**config.mk**
```make
export PLATFORM = ihp-sg13g2
export DESIGN_NAME = range_stream_framer_flat
export DESIGN_NICKNAME = d
export VERILOG_FILES = /design/src/rtl/range_stream_framer_pkg.sv /design/src/rtl/range_stream_framer_if.sv /design/src/rtl/range_stream_framer_bit_deserializer.sv /design/src/rtl/range_stream_framer.sv /design/src/flat_wrapper.sv
export SDC_FILE = /design/constraint.sdc
export NUM_CORES = 1
export LEC_CHECK = 0
export BUFFER_PORTS_ARGS = -buffer_cell sg13g2_buf_4
export CAP_MARGIN = 20
export CORE_MARGIN = 30
export CORE_UTILIZATION = 40
export DETAILED_ROUTE_END_ITERATION = 6
export PLACE_DENSITY = 0.61
export SLEW_MARGIN = 20
export SYNTH_ARGS = -nofsm -noshare
export SYNTH_HDL_FRONTEND = slang
export SYNTH_SLANG_ARGS = --single-unit
```
**constraint.sdc**
```tcl
create_clock -name clock -period 1.3 [get_ports clock]
set_input_delay 0.195 -clock clock [delete_from_list [all_inputs] [get_ports clock]]
set_output_delay 0.195 -clock clock [all_outputs]
set_load 0.005 [all_outputs]
```
**src/rtl/range_stream_framer_pkg.sv**
```systemverilog
// Shared constants and state encoding for the range-finder serial front end.
package range_pkg;
   localparam int WIDTH     = 10;
   localparam int MAX_WORDS = 255;
   localparam int CNT_W     = 8;

   typedef enum logic [2:0] {
      IDLE  = 3'd0,
      SHIFT = 3'd1,
      DRAIN = 3'd2,
      FIN   = 3'd3,
      ERR   = 3'd4
   } framer_state_t;
endpackage

```
**src/rtl/range_stream_framer_if.sv**
```systemverilog
// Serial stream in / range-finder drive out; master feeds the stream, slave is the framer.
interface range_stream_framer_if import range_pkg::*; #(
   parameter int WIDTH = range_pkg::WIDTH,
   parameter int CNT_W = range_pkg::CNT_W
);
   logic             ser_in;
   logic             ser_valid;
   logic             frame_start;
   logic             frame_end;
   logic [WIDTH-1:0] data_out;
   logic             go;
   logic             finish;
   logic             word_valid;
   logic [CNT_W-1:0] word_count;
   logic             frame_err;

   modport master (
      output ser_in, ser_valid, frame_start, frame_end,
      input  data_out, go, finish, word_valid, word_count, frame_err
   );

   modport slave (
      input  ser_in, ser_valid, frame_start, frame_end,
      output data_out, go, finish, word_valid, word_count, frame_err
   );
endinterface

```
**src/rtl/range_stream_framer_bit_deserializer.sv**
```systemverilog
// MSB-first shift register with bit counter; word/word_done are combinational so the
// framer can capture the completed word on the same edge as the last bit.
module bit_deserializer #(
   parameter int WIDTH = 10
) (
   input  logic             clock,
   input  logic             reset,
   input  logic             clear,
   input  logic             ser_in,
   input  logic             ser_valid,
   output logic [WIDTH-1:0] word,
   output logic             word_done,
   output logic             aligned
);
   localparam int BC_W = $clog2(WIDTH + 1);

   logic [WIDTH-1:0] shift_q, shift_d;
   logic [BC_W-1:0]  bit_cnt_q, bit_cnt_d;
   logic [BC_W-1:0]  base_cnt;

   // clear restarts the count so a bit arriving with the clear becomes bit 0
   always_comb begin
      base_cnt  = clear ? '0 : bit_cnt_q;
      word      = {shift_q[WIDTH-2:0], ser_in};
      word_done = ser_valid && (base_cnt == BC_W'(WIDTH - 1));
      shift_d   = shift_q;
      bit_cnt_d = base_cnt;
      if (ser_valid) begin
         shift_d   = word;
         bit_cnt_d = word_done ? '0 : base_cnt + 1'b1;
      end
      aligned = (bit_cnt_d == '0);
   end

   always_ff @(posedge clock or posedge reset) begin
      if (reset) begin
         shift_q   <= '0;
         bit_cnt_q <= '0;
      end else begin
         shift_q   <= shift_d;
         bit_cnt_q <= bit_cnt_d;
      end
   end
endmodule

```
**src/rtl/range_stream_framer.sv**
```systemverilog
// Frames the serial sample stream into words and sequences go/finish for the range finder.
//   state | meaning
//   IDLE  | waiting for frame_start
//   SHIFT | assembling words
//   DRAIN | last word on data_out for one cycle
//   FIN   | finish pulse to the range finder
//   ERR   | framing error, waiting for next frame_start
module range_stream_framer import range_pkg::*; #(
   parameter int WIDTH     = range_pkg::WIDTH,
   parameter int MAX_WORDS = range_pkg::MAX_WORDS,
   parameter int CNT_W     = range_pkg::CNT_W
) (
   input  logic                 clock,
   input  logic                 reset,
   range_stream_framer_if.slave bus
);
   framer_state_t    state_q, state_d;
   logic [WIDTH-1:0] data_out_q, data_out_d;
   logic [CNT_W-1:0] word_count_q, word_count_d;
   logic             go_q, go_d;
   logic             finish_q, finish_d;
   logic             word_valid_q, word_valid_d;
   logic             frame_err_q, frame_err_d;

   logic             start_open;
   logic             des_clear;
   logic             des_valid;
   logic [WIDTH-1:0] des_word;
   logic             des_done;
   logic             des_aligned;

   bit_deserializer #(.WIDTH(WIDTH)) u_des (
      .clock     (clock),
      .reset     (reset),
      .clear     (des_clear),
      .ser_in    (bus.ser_in),
      .ser_valid (des_valid),
      .word      (des_word),
      .word_done (des_done),
      .aligned   (des_aligned)
   );

   always_comb begin
      start_open = bus.frame_start && (state_q == IDLE || state_q == FIN || state_q == ERR);
      des_clear  = start_open;
      des_valid  = bus.ser_valid &&
                   ((state_q == SHIFT && !bus.frame_start) ||
                    (start_open && !(state_q == IDLE && bus.frame_end)));

      state_d      = state_q;
      data_out_d   = data_out_q;
      word_count_d = word_count_q;
      go_d         = 1'b0;
      word_valid_d = 1'b0;

      case (state_q)
         IDLE: begin
            if (bus.frame_start) begin
               word_count_d = '0;
               state_d      = bus.frame_end ? ERR : SHIFT;
            end
         end
         SHIFT: begin
            if (bus.frame_start) begin
               state_d = ERR;
            end else begin
               if (des_done) begin
                  if (word_count_q == CNT_W'(MAX_WORDS)) begin
                     state_d = ERR;
                  end else begin
                     data_out_d   = des_word;
                     word_count_d = word_count_q + 1'b1;
                     word_valid_d = 1'b1;
                     go_d         = (word_count_q == '0);
                  end
               end
               // frame_end is judged after this cycle's bit, so it may ride on the last bit
               if (bus.frame_end && state_d == SHIFT)
                  state_d = (des_aligned && word_count_d != '0) ? DRAIN : ERR;
            end
         end
         DRAIN: state_d = bus.frame_start ? ERR : FIN;
         FIN, ERR: begin
            if (bus.frame_start) begin
               word_count_d = '0;
               state_d      = SHIFT;
            end else if (state_q == FIN) begin
               state_d = IDLE;
            end
         end
         default: state_d = IDLE;
      endcase

      // entering ERR with words delivered must still release the range finder
      finish_d    = (state_d == FIN) ||
                    (state_d == ERR && state_q != ERR && word_count_d != '0);
      frame_err_d = (state_d == ERR);
   end

   always_ff @(posedge clock or posedge reset) begin
      if (reset) begin
         state_q      <= IDLE;
         data_out_q   <= '0;
         word_count_q <= '0;
         go_q         <= 1'b0;
         finish_q     <= 1'b0;
         word_valid_q <= 1'b0;
         frame_err_q  <= 1'b0;
      end else begin
         state_q      <= state_d;
         data_out_q   <= data_out_d;
         word_count_q <= word_count_d;
         go_q         <= go_d;
         finish_q     <= finish_d;
         word_valid_q <= word_valid_d;
         frame_err_q  <= frame_err_d;
      end
   end

   assign bus.data_out   = data_out_q;
   assign bus.word_count = word_count_q;
   assign bus.go         = go_q;
   assign bus.finish     = finish_q;
   assign bus.word_valid = word_valid_q;
   assign bus.frame_err  = frame_err_q;
endmodule

```
**src/flat_wrapper.sv**
```systemverilog
// flat-port wrapper written by rule: the top's interface ports become plain ports
module range_stream_framer_flat import range_pkg::*;
#(
   parameter int WIDTH     = range_pkg::WIDTH,
   parameter int MAX_WORDS = range_pkg::MAX_WORDS,
   parameter int CNT_W     = range_pkg::CNT_W
)
  (clock, reset, bus_ser_in, bus_ser_valid, bus_frame_start, bus_frame_end, bus_data_out, bus_go, bus_finish, bus_word_valid, bus_word_count, bus_frame_err);
  range_stream_framer_if #(.WIDTH(WIDTH), .CNT_W(CNT_W)) bus_i ();
  input  logic clock;
  input  logic reset;
  input wire logic [$bits(bus_i.ser_in)-1:0] bus_ser_in;
  input wire logic [$bits(bus_i.ser_valid)-1:0] bus_ser_valid;
  input wire logic [$bits(bus_i.frame_start)-1:0] bus_frame_start;
  input wire logic [$bits(bus_i.frame_end)-1:0] bus_frame_end;
  output wire logic [$bits(bus_i.data_out)-1:0] bus_data_out;
  output wire logic [$bits(bus_i.go)-1:0] bus_go;
  output wire logic [$bits(bus_i.finish)-1:0] bus_finish;
  output wire logic [$bits(bus_i.word_valid)-1:0] bus_word_valid;
  output wire logic [$bits(bus_i.word_count)-1:0] bus_word_count;
  output wire logic [$bits(bus_i.frame_err)-1:0] bus_frame_err;
  assign bus_i.ser_in = bus_ser_in;
  assign bus_i.ser_valid = bus_ser_valid;
  assign bus_i.frame_start = bus_frame_start;
  assign bus_i.frame_end = bus_frame_end;
  assign bus_data_out = bus_i.data_out;
  assign bus_go = bus_i.go;
  assign bus_finish = bus_i.finish;
  assign bus_word_valid = bus_i.word_valid;
  assign bus_word_count = bus_i.word_count;
  assign bus_frame_err = bus_i.frame_err;
  range_stream_framer #(.WIDTH(WIDTH), .MAX_WORDS(MAX_WORDS), .CNT_W(CNT_W)) u_core (.clock(clock), .reset(reset), .bus(bus_i));
endmodule
```
==> results of run 1 <==
-- what timing repair did --
item | 4_1_cts | 5_1_grt
pin swaps | 11 | 10
hold endpoints to repair | 0 | 0
endpoints found under the setup margin | 13 | 22
setup buffers | 7 | 5
gates resized for setup | 6 | 22
-- report_power, final --
| group | switching, mW | total, mW | internal, mW |
|---|---|---|---|
| Sequential | 0.0719 | 1.85 | 1.78 |
| Clock | 0.250 | 0.510 | 0.260 |
| Combinational | 0.242 | 0.523 | 0.281 |
-- metal layers --
metal	vias to the layer above	track usage	wire, um
Metal1	1000	-	-
Metal2	818	0.113	4250
Metal3	48	0.0642	3030
Metal4	0	0	242
Metal5	-	0	0
-- metrics by stage --
step	area [um^2]	power, mW	setup WS, ns
2_1_floorplan	3630	2.20	0.00561
3_3_place_gp	4520	2.35	-0.0661
3_5_place_dp	4520	2.36	-0.101
4_1_cts	4750	2.88	0.00313
5_1_grt	4870	3.02	-0.125
6_report	4870	2.89	-0.0420
-- cell families after synthesis --
| family | synth area share |
|---|---|
| DFF | 0.500 |
| AOI/OAI and AO/OA | 0.117 |
| and+or+nand+nor | 0.231 |
| buffers and inverters | 0.0415 |
| muxes | 0.0951 |
| xor gates and xnor gates | 0.0160 |
-- final cells by class --
type                       count  area, um^2  share of cell area
timing repair buffer         112        1110               0.228
inverter                      11        59.9              0.0123
clock buffer                   9         131              0.0268
clock inverter                 3        16.3             0.00335
sequential                    37        1820               0.373
multi-input combinational    154        1730               0.356
-- synthesized netlist by cell type, drive strengths merged --
cell,count
a21o,8
a21oi,14
a221oi,3
a22oi,5
and2,10
and3,2
and4,2
buf,8
dfrbpq,37
inv,11
mux2,19
nand2,18
nand2b,8
nand3,8
nand3b,2
nand4,4
nor2,15
nor2b,5
nor3,4
nor4,7
o21ai,9
or2,4
or3,2
or4,1
xnor2,3
xor2,1
-- state kept, by name, summed over array words and instances, names as in the netlist --
name and cells:
u_core.bus.data_out 10, u_core.u_des.shift_q 9, u_core.bus.word_count 8, u_core.u_des.bit_cnt_q 4, u_core.state_q 3, u_core.bus.finish 1, u_core.bus.go 1, u_core.bus.word_valid 1
-- how the worst max path moves through the flow --
| stage | from | end | cells after the start |
|---|---|---|---|
| 2_1_floorplan | u_core.state_q[2] | u_core.bus.finish | 8 |
| 3_3_place_gp | bus_ser_valid | u_core.bus.finish | 9 |
| 3_5_place_dp | bus_frame_start | u_core.bus.finish | 8 |
| 4_1_cts | u_core.state_q[2] | u_core.bus.finish | 9 |
| 5_1_grt | u_core.state_q[2] | u_core.bus.finish | 9 |
| 6_report | u_core.state_q[1] | u_core.state_q[1] | 9 |
-- worst max-delay path, delay by kind of cell (launching register included) --
| family | cells | cell delay [ns] |
|---|---|---|
| AOI/OAI and AO/OA | 4 | 0.40 |
| buffers and inverters | 2 | 0.23 |
| DFF | 1 | 0.22 |
| xor gates and xnor gates | 1 | 0.11 |
| and+or+nand+nor | 2 | 0.26 |
==> results.yml, run 1 <==
layout:
  syn_to_final_growth_pct: 34.3
  fillCellCount: 527
  layout-drive-gt1-share: 0.230
  nets: 331
  final_cell_mix: "buf_1, buf_4, dfrbpq_1"
  antenna_cells: 0
  fin_util: 0.545
  layoutNonFillerInstCount: 326
  final_common_cell: "buf_1"
sta:
  drv_fanout: 0
  period_needed_ns: 1.34
  finalCritPeriodShare: 1.03
  fin_hold_ws_ns: 0.168
  fin_skew_ns: 0.00679
  fin_ws_ns: -0.0420
  setup_viol_count_final: 3
  max_slew_margin: 0.910
  tightest_slew_ns: 0.227
  fin_setup_tns_ns: -0.107
  drv_slew: 0
  finalHoldViolations: 0
  timing.fmax_mhz: 745
  rsz0062_at_grt: "true"
critical_path:
  reg2regPathDepth: 9
  regToRegSetupSlack_ns: -0.04
  rr_endpoint: "u_core.state_q[1]"
  cp.arrival_ns: 1.45
  reg2reg_from: "u_core.state_q[1]"
  required_ns: 1.41
  crit_top_cell: "a21oi_2"
  critPathKind: "reg -> reg"
  timing.critical_path.slowest_cell_delay_ns: 0.22
  start_kind: "register"
  slowest_stage: "dfrbpq_2"
  cp-end-kind: "register"
  path_cells: "xnor2_1 > nand3_1 > buf_4 > a21oi_2 > buf_2 > a21oi_2 > a21o_1 > or4_1 > a21oi_1"
  path_max_fanout: 6
detailed_routing:
  vias_per_cell: 5.72
  drtIter0Drc: 188
  drtAntennaViolNets: 0
  wl_mm: 7.53
  num_vias: 1866
  dr.pass1.iters: 4
  drc: 0
  wire_per_inst_um: 23.1
placed_design:
  place_inst: 305
  gp_congestion: 0.494
  io_buffers: 27
  dp_hpwl_mm: 5.76
floorplanning:
  die_y_um: 155
  core-area_um2: 8940
  io_pins: 28
  die_x_um: 155
  initial_core_util: 0.406
  nWellTaps: 0
  row_count: 25
  dieArea_um2: 24100
clock_tree:
  clk_pin_slew_ns: 0.04
  cts_buffers: 9
  cts_max_level: 3
  ctsHoldBuffers: 0
  clk_path_buf_depth: 2
  cts_root_buffer: "buf_4"
  clk_latency_ns: 0.23
  cts_tree: "built"
  cts.sinks: 37
power_and_ir_drop:
  peakVddDrop_uv: 4270
  power.density_nw_per_um2: 593
  leakagePower_nw: 280
synth:
  synth.largest_area_cell: "dfrbpq_1"
  synth_area_um2: 3630
  yosysSeqAreaShare: 0.500
  netlist_top_cells_area: "dfrbpq_1, mux2_1, nand2_1, nor2_1, a21o_1"
  syn_nets: 216
  synth_cell_type_count: 31
  ys.warnings.count: 1
  syn_avg_cell_area_um2: 17.3
  synth.top_cell.area_share: 0.500
  synth_cells: 210
  synth-seq-cells: 37
global_routing:
  antenna_found_initial: 0
  grt_pass1_wl_mm: 11.6
  gr-usage-all-layers: 0.0429
  grt-ovfl-total: 0
  grt_pass1_vias: 1816
  grt_max_degree: 9
flow_run:
  drv_cap: 0
outcome:
  status: "finished with violations"
  violations: "setup timing"
hold_path:
  holdPathEnd: "u_core.u_des.shift_q[0]"
  worstHoldPathCells: 2
  hold_path_class: "in -> reg"
  hp-start: "bus_ser_in"
(Power assumes the default switching activity.)
==> run 2, diff against run 1 <==
--- a/config.mk
+++ b/config.mk
@@ -7,10 +7,13 @@
 export LEC_CHECK = 0
 export BUFFER_PORTS_ARGS = -buffer_cell sg13g2_buf_4
 export CAP_MARGIN = 20
+export CELL_PAD_IN_SITES_DETAIL_PLACEMENT = 0
+export CELL_PAD_IN_SITES_GLOBAL_PLACEMENT = 1
 export CORE_MARGIN = 30
 export CORE_UTILIZATION = 40
+export CTS_BUF_LIST = sg13g2_buf_4
 export DETAILED_ROUTE_END_ITERATION = 6
-export PLACE_DENSITY = 0.61
+export PLACE_DENSITY = 0.73
 export SLEW_MARGIN = 20
 export SYNTH_ARGS = -nofsm -noshare
 export SYNTH_HDL_FRONTEND = slang
==> results.yml, run 2 (synthesis gave the netlist of run 1 again) <==
layout:
  nets: 327
  largest_register_ffs: 10
  multi_input_area_um2: 1700
  fin_util: 0.534
  layoutNonFillerInstCount: 322
  layout-drive-gt1-share: 0.211
  final_cell_mix: "buf_1, buf_4, dfrbpq_1"
  final_common_cell: "buf_1"
  fillCellCount: 515
  regArea_um2: 1830
  antenna_cells: 0
  syn_to_final_growth_pct: 31.6
critical_path:
  slowest_stage: "dfrbpq_2"
  path_cells: "nand2b_1 > nand4_1 > buf_2 > buf_2 > a21oi_2 > buf_8 > a21o_1 > nand3_1 > and3_1 > a22oi_1"
  start_kind: "register"
  crit_top_cell: "buf_2"
  timing.critical_path.slowest_cell_delay_ns: 0.21
  cp.arrival_ns: 1.42
  required_ns: 1.40
  path_max_fanout: 5
  critPathKind: "reg -> reg"
  cp-end-kind: "register"
detailed_routing:
  wl_metal2_mm: 4.05
  wl_metal3_mm: 3.21
  vias_per_cell: 5.68
  wire_per_inst_um: 23.1
  dr_wl_metal4_um: 164
  wl_mm: 7.42
  drtAntennaViolNets: 0
  dr.max_layer_used: "Metal4"
  num_vias: 1829
  dr.pass1.iters: 4
  drc: 0
  drtIter0Drc: 134
floorplanning:
  die_x_um: 155
  core-area_um2: 8940
  die_y_um: 155
  dieArea_um2: 24100
  io_pins: 28
  row_count: 25
  initial_core_util: 0.406
  nWellTaps: 0
sta:
  drv_slew: 0
  drv_fanout: 0
  fin_skew_ns: 0.00779
  max_slew_margin: 0.894
  rsz0062_at_grt: "true"
  fin_setup_tns_ns: -0.0221
  finalCritPeriodShare: 1.02
  timing.fmax_mhz: 756
  finalHoldViolations: 0
  setup_viol_count_final: 1
  tightest_slew_ns: 0.265
  fin_ws_ns: -0.0221
  period_needed_ns: 1.32
clock_tree:
  cts_max_level: 3
  ctsHoldBuffers: 0
  clk_pin_slew_ns: 0.04
  cts_tree: "built"
  cts_root_buffer: "buf_4"
  clk_latency_ns: 0.23
  cts.sinks: 37
  cts_buffers: 9
  clk_path_buf_depth: 2
global_routing:
  grt_pass1_vias: 1910
  grt_pass1_wl_mm: 12.0
  grt_max_degree: 9
  grt-ovfl-total: 0
  gr-usage-all-layers: 0.0443
  antenna_found_initial: 0
placed_design:
  gp_congestion: 0.504
  place_inst: 302
  io_buffers: 27
  dp_hpwl_mm: 5.98
outcome:
  violations: "setup timing"
  status: "finished with violations"
power_and_ir_drop:
  leakagePower_nw: 287
  power.density_nw_per_um2: 604
  peakVddDrop_uv: 4800
  finalPower_mw: 2.88
hold_path:
  hold_path_class: "in -> reg"
flow_run:
  drv_cap: 0
==> run 2: what timing repair did <==
| action | CTS | global route |
|---|---|---|
| gates resized for setup | 7 | 14 |
| endpoints found under the setup margin | 12 | 19 |
| setup buffers | 5 | 3 |
| pin swaps | 6 | 17 |
==> run 2: per-layer routing <==
layer | vias to the layer above | GRT usage
Metal2 | 803 | 0.113
Metal4 | 0 | 0.000947
Metal5 | - | 0
Metal1 | 996 | -
Metal3 | 30 | 0.0686
==> run 2: where the power goes <==
part	switching (mW)	internal (mW)
clock	0.263	0.260
sequential	0.0752	1.78
combinational	0.236	0.265
==> run 2: metrics by stage <==
step           instance area, um^2  worst slack [ns]  hold WS (ns)
5_1_grt                       4770            -0.101         0.150
6_report                      4770           -0.0221         0.164
4_1_cts                       4680           -0.0117         0.158
3_5_place_dp                  4480            -0.144         0.312
2_1_floorplan                 3630           0.00561         0.299
3_3_place_gp                  4480           -0.0992         0.310
==> run 2: cell type report <==
cell class | instances | area share
sequential | 37 | 0.383
multi-input combinational | 154 | 0.357
timing repair buffer | 108 | 0.217
clock buffer | 9 | 0.0274
inverter | 11 | 0.0125
clock inverter | 3 | 0.00342
==> run 2: worst max-delay path: cells and delay by family (launching register included) <==
| family | cells | cell delay (ns) |
|---|---|---|
| and+or+nand+nor | 4 | 0.41 |
| buffers and inverters | 3 | 0.30 |
| DFF | 1 | 0.21 |
| AOI/OAI and AO/OA | 3 | 0.26 |
==> run 2: final timing paths <==
path                                         start                        to  slack [ns]  cells after the start
max                              u_core.state_q[2]         u_core.bus.finish       -0.02                     10
min in group asynchronous                    reset  u_core.bus.word_count[0]        0.29                      2
min reg2reg                u_core.u_des.shift_q[8]    u_core.bus.data_out[9]        0.32                      1
max reg2reg                      u_core.state_q[2]         u_core.bus.finish       -0.02                     10
min                                     bus_ser_in   u_core.u_des.shift_q[0]        0.16                      2
max in group asynchronous                    reset             u_core.bus.go        0.70                      3
